$ cat config.mk
export PLATFORM = ihp-sg13g2
export DESIGN_NAME = ex_alu_branch_fwd
export DESIGN_NICKNAME = d
export VERILOG_FILES = /design/src/rtl/ex_alu_branch_fwd.sv
export SDC_FILE = /design/constraint.sdc
export NUM_CORES = 1
export LEC_CHECK = 0
export BUFFER_PORTS_ARGS = -buffer_cell sg13g2_buf_2
export CORE_MARGIN = 17
export CORE_UTILIZATION = 40
export CTS_BUF_LIST = sg13g2_buf_8
export DETAILED_ROUTE_END_ITERATION = 12
export SYNTH_ARGS = -nofsm -noshare
export SYNTH_HDL_FRONTEND = slang
export SYNTH_SLANG_ARGS = --single-unit
$ cat constraint.sdc
create_clock -name clk -period 11.2 [get_ports clk]
set_input_delay 2.24 -clock clk [delete_from_list [all_inputs] [get_ports clk]]
set_output_delay 2.24 -clock clk [all_outputs]
set_load 0.01 [all_outputs]
$ cat src/rtl/ex_alu_branch_fwd.sv
// Execute stage: operand forwarding, ALU, branch resolution, and the EX/MEM output register.
// The redirect (flush_o/br_target_o) and the load address are combinational; the result is registered.
module ex_alu_branch_fwd #(
    parameter int XLEN = 32
) (
    input  logic            clk,
    input  logic            rst,
    input  logic            valid_i,
    input  logic            stall_i,
    input  logic [XLEN-1:0] pc_i,
    input  logic [XLEN-1:0] imm_i,
    input  logic            use_imm_i,
    input  logic [3:0]      alu_op_i,
    input  logic [XLEN-1:0] rs1_data_i,
    input  logic [XLEN-1:0] rs2_data_i,
    input  logic [1:0]      rs1_sel_i,
    input  logic [1:0]      rs2_sel_i,
    input  logic [XLEN-1:0] mem_byp_i,
    input  logic [XLEN-1:0] wb_byp_i,
    input  logic [XLEN-1:0] wb_late_byp_i,
    input  logic            is_branch_i,
    input  logic [2:0]      br_op_i,
    input  logic [4:0]      rd_addr_i,
    input  logic            rd_we_i,
    output logic [XLEN-1:0] res_q_o,
    output logic [4:0]      rd_addr_q_o,
    output logic            rd_we_q_o,
    output logic            valid_q_o,
    output logic            flush_o,
    output logic [XLEN-1:0] br_target_o,
    output logic [XLEN-1:0] ld_addr_o
);

    typedef enum logic [3:0] {
        ALU_ADD   = 4'd0,
        ALU_SUB   = 4'd1,
        ALU_SLL   = 4'd2,
        ALU_SLT   = 4'd3,
        ALU_SLTU  = 4'd4,
        ALU_XOR   = 4'd5,
        ALU_SRL   = 4'd6,
        ALU_SRA   = 4'd7,
        ALU_OR    = 4'd8,
        ALU_AND   = 4'd9,
        ALU_LUI   = 4'd10,
        ALU_AUIPC = 4'd11
    } alu_op_e;

    typedef enum logic [2:0] {
        BR_BEQ  = 3'd0,
        BR_BNE  = 3'd1,
        BR_JAL  = 3'd2,
        BR_JALR = 3'd3,
        BR_BLT  = 3'd4,
        BR_BGE  = 3'd5,
        BR_BLTU = 3'd6,
        BR_BGEU = 3'd7
    } br_op_e;

    logic [XLEN-1:0] rs1f, rs2f, op_b, alu_res, rs1_plus_imm, pc_plus_imm, result;
    logic [4:0]      shamt;
    logic            lt_s, lt_u, eq, taken;

    // NOTE: every always_comb output gets a default first so no path can infer a latch.
    always_comb begin
        rs1f = rs1_data_i;
        case (rs1_sel_i)
            2'd1:    rs1f = mem_byp_i;
            2'd2:    rs1f = wb_byp_i;
            2'd3:    rs1f = wb_late_byp_i;
            default: rs1f = rs1_data_i;
        endcase
    end

    always_comb begin
        rs2f = rs2_data_i;
        case (rs2_sel_i)
            2'd1:    rs2f = mem_byp_i;
            2'd2:    rs2f = wb_byp_i;
            2'd3:    rs2f = wb_late_byp_i;
            default: rs2f = rs2_data_i;
        endcase
    end

    assign op_b         = use_imm_i ? imm_i : rs2f;
    assign shamt        = op_b[4:0];
    assign rs1_plus_imm = rs1f + imm_i;
    assign pc_plus_imm  = pc_i + imm_i;
    assign ld_addr_o    = rs1_plus_imm;

    // The ALU compares against op_b; branches always compare the two forwarded registers.
    always_comb begin
        alu_res = '0;
        case (alu_op_e'(alu_op_i))
            ALU_ADD:   alu_res = rs1f + op_b;
            ALU_SUB:   alu_res = rs1f - op_b;
            ALU_SLL:   alu_res = rs1f << shamt;
            ALU_SLT:   alu_res = {{(XLEN-1){1'b0}}, $signed(rs1f) < $signed(op_b)};
            ALU_SLTU:  alu_res = {{(XLEN-1){1'b0}}, rs1f < op_b};
            ALU_XOR:   alu_res = rs1f ^ op_b;
            ALU_SRL:   alu_res = rs1f >> shamt;
            ALU_SRA:   alu_res = $unsigned($signed(rs1f) >>> shamt);
            ALU_OR:    alu_res = rs1f | op_b;
            ALU_AND:   alu_res = rs1f & op_b;
            ALU_LUI:   alu_res = imm_i;
            ALU_AUIPC: alu_res = pc_plus_imm;
            default:   alu_res = '0;
        endcase
    end

    assign eq   = (rs1f == rs2f);
    assign lt_s = ($signed(rs1f) < $signed(rs2f));
    assign lt_u = (rs1f < rs2f);

    always_comb begin
        taken = 1'b0;
        case (br_op_e'(br_op_i))
            BR_BEQ:  taken = eq;
            BR_BNE:  taken = !eq;
            BR_JAL:  taken = 1'b1;
            BR_JALR: taken = 1'b1;
            BR_BLT:  taken = lt_s;
            BR_BGE:  taken = !lt_s;
            BR_BLTU: taken = lt_u;
            BR_BGEU: taken = !lt_u;
            default: taken = 1'b0;
        endcase
    end

    assign br_target_o = (br_op_e'(br_op_i) == BR_JALR) ? {rs1_plus_imm[XLEN-1:1], 1'b0}
                                                         : pc_plus_imm;
    assign flush_o     = valid_i & is_branch_i & taken & ~stall_i;
    assign result      = is_branch_i ? (pc_i + XLEN'(4)) : alu_res;

    // A stall pushes a full bubble: every output register is cleared, not just the valid bit.
    // NOTE: sequential state uses non-blocking assignments so all registers update together.
    always_ff @(posedge clk or negedge rst) begin
        if (!rst) begin
            res_q_o     <= '0;
            rd_addr_q_o <= '0;
            rd_we_q_o   <= 1'b0;
            valid_q_o   <= 1'b0;
        end else if (stall_i) begin
            res_q_o     <= '0;
            rd_addr_q_o <= '0;
            rd_we_q_o   <= 1'b0;
            valid_q_o   <= 1'b0;
        end else begin
            res_q_o     <= result;
            rd_addr_q_o <= rd_addr_i;
            rd_we_q_o   <= rd_we_i & valid_i;
            valid_q_o   <= valid_i;
        end
    end

endmodule

# Word level (Yosys, flattened, before mapping)
# Index checks and enable logic that the tools add are counted.
# word_totals
ff_bits,39
in_bits,247
output_inout_bits,104
wordCells,66
# classes
addsub,5
order_cmp,4
n_eq_ne,25
shift,3
n_mux,11
n_bitwise,8
reduce_logical,6
# ops
op,n
$pmux W32 S12,1
$pmux W32 S3,2
$lt A32 B32 Y1,4
$mux W32,4
$add A32 B32 Y32,3
$add A32 B3 Y32 const B,1
$and A32 B32 Y32,1
$eq A32 B32 Y1,1
$or A32 B32 Y32,1
$shl A32 B5 Y32,1
$shr A32 B5 Y32,1
$sshr A32 B5 Y32,1
$sub A32 B32 Y32,1
$xor A32 B32 Y32,1
$eq A4 B3 Y1 const B,4
$eq A4 B4 Y1 const B,4
$eq A3 B3 Y1 const B,4
$eq A2 B2 Y1 const B,4
$eq A4 B2 Y1 const B,2
$pmux W1 S7,1
$eq A3 B2 Y1 const B,2
$mux W5,1
$and A1 B1 Y1,4
$eq A2 B1 Y1 const B,2
other kinds (8),11

# Longest topological paths before layout
# Gate-level depths: netlist (run 1).
# depth
ltp_word,7
mapped_depth,27
ltp_nobuf,19

# Worst setup path after synthesis (run 1)
# OpenSTA, ideal clock, no wires.
# synth_path
kind,input to output
startpoint,input rs1_sel_i[1]
endpoint,output br_target_o[31]
t_arrival_ns,4.884
setup_slack_ns,4.076
stages,22
n_path_buf,3
cell_sequence,buf_8 mux4_1 and2_1 buf_4 a221oi_1 a21oi_1 a221oi_1 nor3_2 a221oi_1 buf_2 a21oi_1 nor3_2 nor3_1 nor4_2 a21oi_1 nor2_2 o21ai_1 o21ai_1 o21ai_1 xnor2_1 a21o_1 o21ai_1
# synth_via
elab_chain_len,4
word_cells_on_any_way,6
# synth_rtl
item,line_no,rtl
"start, declared",16,"input logic [1:0] rs1_sel_i,"
$eq A2 B2 Y1 or $eq A2 B1 Y1 (tied branches),67,case (rs1_sel_i)
$pmux W32 S3 *,67,
$add A32 B32 Y32 *,87,assign rs1_plus_imm = rs1f + imm_i;
$mux W32 *,130,"assign br_target_o = (br_op_e'(br_op_i) == BR_JALR) ? {rs1_plus_imm[XLEN-1:1], 1'b0}"
"end, declared",30,"output logic [XLEN-1:0] br_target_o,"
# Every way passes the cells marked *; elsewhere a longest branch is shown, timed or not.

# Worst setup path in the final report (run 1)
# Same ends and word-level chain as after synthesis.

==> results.toml, run 1 <==
[clock_network]
root_buffer = "buf_8"
clk_pin_slew_worst_paths_ns = 0.03
cts_hold_buf = 0
cts_setup_buffers = 0
cts_resized = 0
htree_levels = 3
tritoncts = "built"
clkSinkCount = 39
cts_buffer_depth = 2
cts-buffers-inserted = 9

[drt]
wl_per_cell_um = 34.6
drt_iter0_drc = 1701
drt-pass1-iter-count = 5
drt_wl_total_um = 102000
ant_nets = 0
dr_total_vias = 21100
drc_errors = 0
viasPerCell = 7.16

[power_and_ir_drop]
ir_drop_mv = 1.60
finalPower_w = 0.00120
leakage_nw = 2790
pwr_density_cell_mw_per_mm2 = 37.2

[layout]
syn_to_final_growth_pct = 5.75
drive_gt1_frac = 0.137
seq_area_sq_mm = 0.00191
nNetsFinal = 3197
multi_input_area_sq_mm = 0.0247
nFillCells = 4934
final_cell_mix = "buf_2 (350), o21ai_1 (312), nand2_1 (291)"
insertedDiodeCount = 0
layout_commonest_cell = "buf_2"

[global_route]
grt_pass1_wl_um = 149000
grt_max_degree = 9
grt_pass1_vias = 20000
grt-ovfl-total = 0
gr-usage-all-layers = 0.132
antenna_found_initial = 0

[timing]
fin_crit_sh = 0.778
rsz0062_at_grt = "no"
fmax_mhz = 115
layout_min_cycle_time_ns = 8.71
setup-violations-final = 0
tightest_slew_ns = 1.04
hold_violations = 0
setup-tns-final_ns = 0
drv_fanout = 0
drv_slew = 0
slew_headroom = 0.584

[die]
core_sq_mm = 0.0751
die_h_um = 310
pin_count = 351
dieArea_sq_mm = 0.0963
die_w_um = 310
start_util = 0.407
nWellTaps = 0
rows = 72

[yosys]
synth.net_count = 2973
synth_area_sq_mm = 0.0306
ys_top_cells_by_area = "mux4_1 (9.4%), o21ai_1 (9.3%), xnor2_1 (8.4%), a21oi_1 (7.9%), nand2_1 (6.9%)"
ys_seq_elements = 39
synth_top_area_share = 0.0935
ys_seq_area_frac = 0.0625
ys_types = 41
yosys.area.top_type = "mux4_1"
synthFlopType = "dfrbpq_1"
avgSynthCellArea_sq_um = 11.2
yosysWarnings = 1
synth_cells = 2726

[setup_path]
arrival_ns = 6.47
slowest_stage = "a221oi_1"
critical_path_depth = 22
crit_start = "rs1_sel_i[1]"
crit_path_start_kind = "input pin"
path_buf_inv = 4
cp_slowest_stage_delay_ns = 0.53
worst_setup_path_end_kind = "output port"
endpoint = "br_target_o[31]"
criticalPathCategory = "input pin to output port"
critPathRequiredTime_ns = 8.96
cpMostUsedCell = "o21ai_1"
critical-path-top-delay-family = "compound AO/OA/AOI/OAI gates"
crit_path_max_fanout = 8
path_cells = "buf_2 -> buf_1 -> buf_1 -> mux4_1 -> a221oi_1 -> a21oi_1 -> a221oi_1 -> nor3_2 -> a221oi_1 -> a21oi_1 -> nor3_2 -> nor3_1 -> nor4_2 -> a21oi_1 -> nor2_2 -> o21ai_1 -> o21ai_1 -> o21ai_1 -> xnor2_1 -> a21o_1 -> o21ai_1 -> buf_2"

[placement]
post-dp-hpwl_um = 86800
gp_congestion = 0.593
io_buffers = 350

[flow_run]
maxCapViolations = 0

[run_status]
status = "completed"

[min_path]
hold_class = "input pin to register"
[stage by stage]
stage	setup WS (ns)	instances	cell area (sq um)	hold WS, ns	util
final	2.49	2949	32300	2.20	0.430
after global routing	2.02	2949	32300	2.16	0.430
after CTS	2.42	2949	32300	2.17	0.430
after detailed placement	2.43	2939	32100	2.39	0.427
after global placement	2.51	2939	32100	2.39	0.427
after floorplan	4.08	2726	30600	2.31	-
[sequential cells by signal, indices dropped and copies added (netlist names)]
register / cells
rd_addr_q_o: 5
rd_we_q_o: 1
valid_q_o: 1
res_q_o: 32
[layer usage]
layer	up-vias	wire, um	GRT usage
Metal1	10000	-	-
Metal2	9873	46600	0.312
Metal3	1174	46900	0.220
Metal4	55	7660	0.00439
Metal5	-	800	0.00214
[power breakdown]
group          internal [W]  switching, W
Combinational      0.000347      0.000534
Sequential         0.000202    0.00000238
Clock             0.0000595     0.0000538
[worst min-delay path by stage]
stage,start,end,cells after the start
3_5_place_dp,rd_we_i,rd_we_q_o$_DFF_PN0_,2
2_1_floorplan,stall_i,valid_q_o$_DFF_PN0_,1
3_3_place_gp,rd_we_i,rd_we_q_o$_DFF_PN0_,2
5_1_grt,rd_we_i,rd_we_q_o$_DFF_PN0_,2
6_report,rd_we_i,rd_we_q_o$_DFF_PN0_,2
4_1_cts,rd_we_i,rd_we_q_o$_DFF_PN0_,2
[final cells by class]
cell class              instances  share of cell area
repair buffers                594               0.153
inverters                      90              0.0155
multi-input cells            2216               0.766
clock inverters                 1            0.000168
clock buffers                   9             0.00657
flip-flops and latches         39              0.0591
[cell usage after synthesis (2+ instances only)]
cell / count
and3_2: 2
xor2_1: 64
nor2b_1: 32
a21o_1: 63
a22oi_1: 72
a21oi_2: 11
and2_1: 79
nor2_1: 255
a221oi_1: 103
nand3b_1: 9
or2_1: 39
nor4_2: 4
buf_1: 270
mux2_1: 85
and3_1: 17
xnor2_1: 176
buf_16: 4
dfrbpq_1: 39
nor3_2: 7
nand2_1: 291
buf_8: 15
nand3_1: 65
a21oi_1: 267
mux2_2: 2
mux4_1: 75
nand4_1: 27
buf_4: 14
and4_1: 2
or4_1: 3
o21ai_1: 312
nor2_2: 7
nor4_1: 19
inv_1: 84
nand2b_1: 60
inv_2: 6
nor3_1: 54
and2_2: 3
buf_2: 78
or3_1: 9
[cells by family (layout without fill, tap and decap cells)]
group | count (synthesis) | count (layout) | share of synthesized area
flops | 39 | 39 | 0.0625
buf+inv | 471 | 694 | 0.128
mux | 162 | 162 | 0.145
xor+xnor | 240 | 240 | 0.114
simple gates | 986 | 986 | 0.272
compound gates | 828 | 828 | 0.278
Note: power is estimated with default switching activity, not from simulation.
==> inputs of run 2 (changes only) <==
==> constraint.sdc (replaced) <==
create_clock -name clk -period 8.2 [get_ports clk]
set_input_delay 1.64 -clock clk [delete_from_list [all_inputs] [get_ports clk]]
set_output_delay 1.64 -clock clk [all_outputs]
set_load 0.01 [all_outputs]
==> results.toml, run 2 (synthesized netlist as in run 1, its figures left out) <==
[clock_network]
clkSinkCount = 39
cts_buffer_depth = 2
clk_pin_slew_worst_paths_ns = 0.03
tritoncts = "built"
root_buffer = "buf_8"
cts-buffers-inserted = 9
cts_resized = 0
htree_levels = 3
cts_hold_buf = 0
cts_setup_buffers = 0

[drt]
drt-pass1-iter-count = 5
drc_errors = 0
ant_nets = 0
drt_iter0_drc = 2065
wl_metal3_um = 47200
highest_layer = "Metal5"
viasPerCell = 7.14
wl_metal4_um = 8190
wl_per_cell_um = 34.8
dr_total_vias = 21100
drt_wl_total_um = 103000
wl_metal2_um = 46800

[timing]
fmax_mhz = 136
layout_min_cycle_time_ns = 7.33
rsz0062_at_grt = "no"
tightest_slew_ns = 1.11
setup-tns-final_ns = 0
drv_fanout = 0
drv_slew = 0
hold_violations = 0
fin_crit_sh = 0.894
setup-violations-final = 0
slew_headroom = 0.556

[layout]
largest_reg_flops = 32
nNetsFinal = 3202
fin_area_sq_mm = 0.0324
insertedDiodeCount = 0
final_cell_mix = "buf_2 (351), o21ai_1 (312), nand2_1 (291)"
top_regs = "res_q_o: 32 flops, rd_addr_q_o: 5 flops"
syn_to_final_growth_pct = 5.88
drive_gt1_frac = 0.137
top_register = "res_q_o"
layout_commonest_cell = "buf_2"

[power_and_ir_drop]
p_int_w = 0.000833
ir_drop_mv = 1.74
pwr_density_cell_mw_per_mm2 = 50.9
comb_power_share = 0.734
p_sw_w = 0.000810
seqPwrFrac = 0.170
leakage_nw = 2780
swShare = 0.492
p_clk_frac = 0.097

[die]
die_h_um = 310
die_w_um = 310
rows = 72
dieArea_sq_mm = 0.0963
nWellTaps = 0
start_util = 0.407
pin_count = 351
core_sq_mm = 0.0751

[setup_path]
criticalPathCategory = "input pin to output port"
crit_path_start_kind = "input pin"
crit_path_max_fanout = 8
cpMostUsedCell = "o21ai_1"
slowest_stage = "a221oi_1"
cp_slowest_stage_delay_ns = 0.40
critPathRequiredTime_ns = 6.56
path_cells = "buf_2 -> buf_1 -> mux4_1 -> and2_1 -> a221oi_1 -> a21oi_1 -> a221oi_1 -> nor3_2 -> a221oi_1 -> a21oi_1 -> nor3_2 -> nor3_1 -> nor4_2 -> a21oi_1 -> nor2_2 -> o21ai_1 -> o21ai_1 -> o21ai_1 -> xnor2_1 -> a21o_1 -> o21ai_1 -> buf_2"
worst_setup_path_end_kind = "output port"
arrival_ns = 5.69

[run_status]
status = "completed"

[global_route]
grt-ovfl-total = 0
grt_max_degree = 9
grt_pass1_vias = 20000
gr-usage-all-layers = 0.134
grt_pass1_wl_um = 151000
antenna_found_initial = 0

[placement]
gp_congestion = 0.593
io_buffers = 350
post-dp-hpwl_um = 87500
dpl-instance-area_sq_mm = 0.0321

[flow_run]
maxCapViolations = 0

[min_path]
hold_class = "input pin to register"
-- run 2: changes by cell type in the layout (fill, tap and decap cells not counted), sizes merged --
cell / previous run / this run
buf: 603 / 608
-- run 2: worst paths after layout --
kind                              start                     to  cells past startpoint
max in group asynchronous           rst  res_q_o[26]$_DFF_PN0_                      4
hold / removal                  rd_we_i    rd_we_q_o$_DFF_PN0_                      2
min in group asynchronous           rst   res_q_o[5]$_DFF_PN0_                      1
setup / recovery           rs1_sel_i[1]        br_target_o[31]                     22
-- run 2: worst max-delay path: cells and delay by family --
kind	cells	cell delay [ns]
buffers and inverters	3	0.52
and+or+nand+nor	6	0.99
xor gates and xnor gates	1	0.15
AOI/OAI and AO/OA	11	2.02
muxes	1	0.35
-- run 2: area by class of cell --
| class | count | area (sq um) |
|---|---|---|
| fillers | 4972 | 42800 |
| multi-input cells | 2216 | 24700 |
| repair buffers | 599 | 4980 |
| flip-flops and latches | 39 | 1910 |
| inverters | 90 | 501 |
| clock buffers | 9 | 212 |
| clock inverters | 1 | 5.44 |
-- run 2: power by group through the flow --
stage	clock network, W	logic, W	registers [W]
2_1_floorplan	0	0.000842	0.000285
6_report	0.000159	0.00121	0.000280
3_3_place_gp	0	0.00116	0.000282
5_1_grt	0.000169	0.00131	0.000280
4_1_cts	0.000161	0.00118	0.000280
3_5_place_dp	0	0.00118	0.000282
-- run 2: layer usage --
metal   track usage  up-vias
Metal3        0.223     1243
Metal1            -    10000
Metal2        0.312     9796
Metal5      0.00165        -
Metal4      0.00742       46
-- run 2: metrics by stage --
stage / instances / total power [W] / worst slack, ns / util / hold slack (ns)
6_report: 2954 / 0.00165 / 0.872 / 0.431 / 1.60
5_1_grt: 2954 / 0.00175 / 0.503 / 0.431 / 1.56
4_1_cts: 2954 / 0.00162 / 0.903 / 0.431 / 1.56
3_5_place_dp: 2944 / 0.00146 / 0.913 / 0.428 / 1.79
3_3_place_gp: 2944 / 0.00145 / 1.01 / 0.428 / 1.79
2_1_floorplan: 2726 / 0.00113 / 2.28 / - / 1.71
==> inputs of run 3 (changes only) <==
--- a/config.mk
+++ b/config.mk
@@ -6,10 +6,13 @@
 export NUM_CORES = 1
 export LEC_CHECK = 0
 export BUFFER_PORTS_ARGS = -buffer_cell sg13g2_buf_2
+export CELL_PAD_IN_SITES_DETAIL_PLACEMENT = 1
+export CELL_PAD_IN_SITES_GLOBAL_PLACEMENT = 1
 export CORE_MARGIN = 17
 export CORE_UTILIZATION = 40
 export CTS_BUF_LIST = sg13g2_buf_8
 export DETAILED_ROUTE_END_ITERATION = 12
+export PLACE_DENSITY_LB_ADDON = 0.1
 export SYNTH_ARGS = -nofsm -noshare
 export SYNTH_HDL_FRONTEND = slang
 export SYNTH_SLANG_ARGS = --single-unit
==> results.toml, run 3 (synthesized netlist as in run 1, its figures left out) <==
[die]
pin_count = 351
rows = 72
start_util = 0.407
die_w_um = 310
die_h_um = 310
core_sq_mm = 0.0751
dieArea_sq_mm = 0.0963
nWellTaps = 0

[setup_path]
crit_path_start_kind = "input pin"
critPathRequiredTime_ns = 6.56
worst_setup_path_end_kind = "output port"
crit_path_max_fanout = 8
criticalPathCategory = "input pin to output port"
arrival_ns = 5.74

[clock_network]
cts-buffers-inserted = 9
cts_hold_buf = 0
cts_resized = 0
cts_buffer_depth = 2
clkSinkCount = 39
cts_setup_buffers = 0
clk_pin_slew_worst_paths_ns = 0.03
tritoncts = "built"
htree_levels = 3
root_buffer = "buf_8"

[global_route]
grt_max_degree = 9
antenna_found_initial = 0
gr-usage-all-layers = 0.147
grt-ovfl-total = 0
grt_pass1_vias = 21100
grt_pass1_wl_um = 163000

[drt]
drt_iter0_drc = 1571
wl_metal3_um = 53200
wl_metal4_um = 5160
wl_per_cell_um = 38.0
ant_nets = 0
drt-pass1-iter-count = 6
wl_metal2_um = 53500
dr_total_vias = 20900
drc_errors = 0
drt_wl_total_um = 112000
viasPerCell = 7.06

[layout]
layout_commonest_cell = "buf_2"
final_cell_mix = "buf_2 (350), o21ai_1 (312), nand2_1 (291)"
nFillCells = 5913
syn_to_final_growth_pct = 5.94
top_regs = "res_q_o: 32 flops, rd_addr_q_o: 5 flops"
drive_gt1_frac = 0.136
nNetsFinal = 3205
top_register = "res_q_o"
largest_reg_flops = 32
insertedDiodeCount = 0

[timing]
setup-tns-final_ns = 0
tightest_slew_ns = 0.991
slew_headroom = 0.605
drv_fanout = 0
drv_slew = 0
rsz0062_at_grt = "no"
fin_crit_sh = 0.901
hold_violations = 0
setup-violations-final = 0
fmax_mhz = 135
layout_min_cycle_time_ns = 7.38

[run_status]
status = "completed"

[power_and_ir_drop]
finalPower_w = 0.00167
ir_drop_mv = 2.27
pwr_density_cell_mw_per_mm2 = 51.6
leakage_nw = 2510

[placement]
post-dp-hpwl_um = 96200
gp_congestion = 0.590
io_buffers = 350

[min_path]
hold_class = "input pin to register"

[flow_run]
maxCapViolations = 0
## run 3: cell count changes in the layout (fill, tap and decap cells not counted), sizes merged
cell and delta:
buf +3
## run 3: routing by layer
layer | GRT usage | vias to the layer above | share of wire
Metal1 | - | 10000 | -
Metal2 | 0.341 | 10100 | 0.48
Metal3 | 0.251 | 723 | 0.47
Metal4 | 0.00356 | 32 | 0.046
Metal5 | 0.000492 | - | 0.0037
## run 3: through the flow
stage	cell area, sq um	worst slack (ns)	cells	hold slack, ns	util
2_1_floorplan	30600	2.28	2726	1.71	-
3_3_place_gp	32200	0.774	2947	1.78	0.428
3_5_place_dp	32200	0.760	2947	1.79	0.428
4_1_cts	32400	0.750	2957	1.55	0.431
5_1_grt	32400	0.449	2957	1.54	0.431
6_report	32400	0.816	2957	1.58	0.431
## run 3: worst max-delay path: stages
cell and delay, ns:
buf_2 0.14, buf_1 0.28, mux4_1 0.35, buf_1 0.16, or2_1 0.13, a21oi_1 0.08, a21oi_1 0.10, a221oi_1 0.26
nor3_2 0.12, a221oi_1 0.44, a21oi_1 0.24, nor3_2 0.28, nor3_1 0.15, nor4_2 0.16, a21oi_1 0.11, nor2_2 0.16
o21ai_1 0.14, o21ai_1 0.16, o21ai_1 0.16, xnor2_1 0.15, a21o_1 0.13, o21ai_1 0.09, buf_2 0.10
## run 3: where the power goes
| part | internal (W) | switching, W | total, W |
|---|---|---|---|
| combinational | 0.000476 | 0.000757 | 0.00123 |
| sequential | 0.000276 | 0.00000297 | 0.000279 |
| clock | 0.0000811 | 0.0000747 | 0.000158 |
| total | 0.000833 | 0.000834 | 0.00167 |
## run 3: final cells by class
class | count | area, sq um | share of cell area
multi-input combinational | 2216 | 24700 | 0.764
sequential | 39 | 1910 | 0.0590
clock buffer | 9 | 212 | 0.00656
inverter | 90 | 501 | 0.0155
timing repair buffer | 602 | 5000 | 0.155
clock inverter | 1 | 5.44 | 0.000168
## run 3: path summary, 6_finish.rpt
kind                       slack, ns                  endpoint         start  cells past startpoint
min in group asynchronous       1.68      res_q_o[1]$_DFF_PN0_           rst                      1
worst min-delay path            1.58  rd_addr_q_o[2]$_DFF_PN0_  rd_addr_i[2]                      2
max in group asynchronous       5.84     res_q_o[15]$_DFF_PN0_           rst                      3
worst max-delay path            0.82           br_target_o[31]  rs1_sel_i[1]                     23
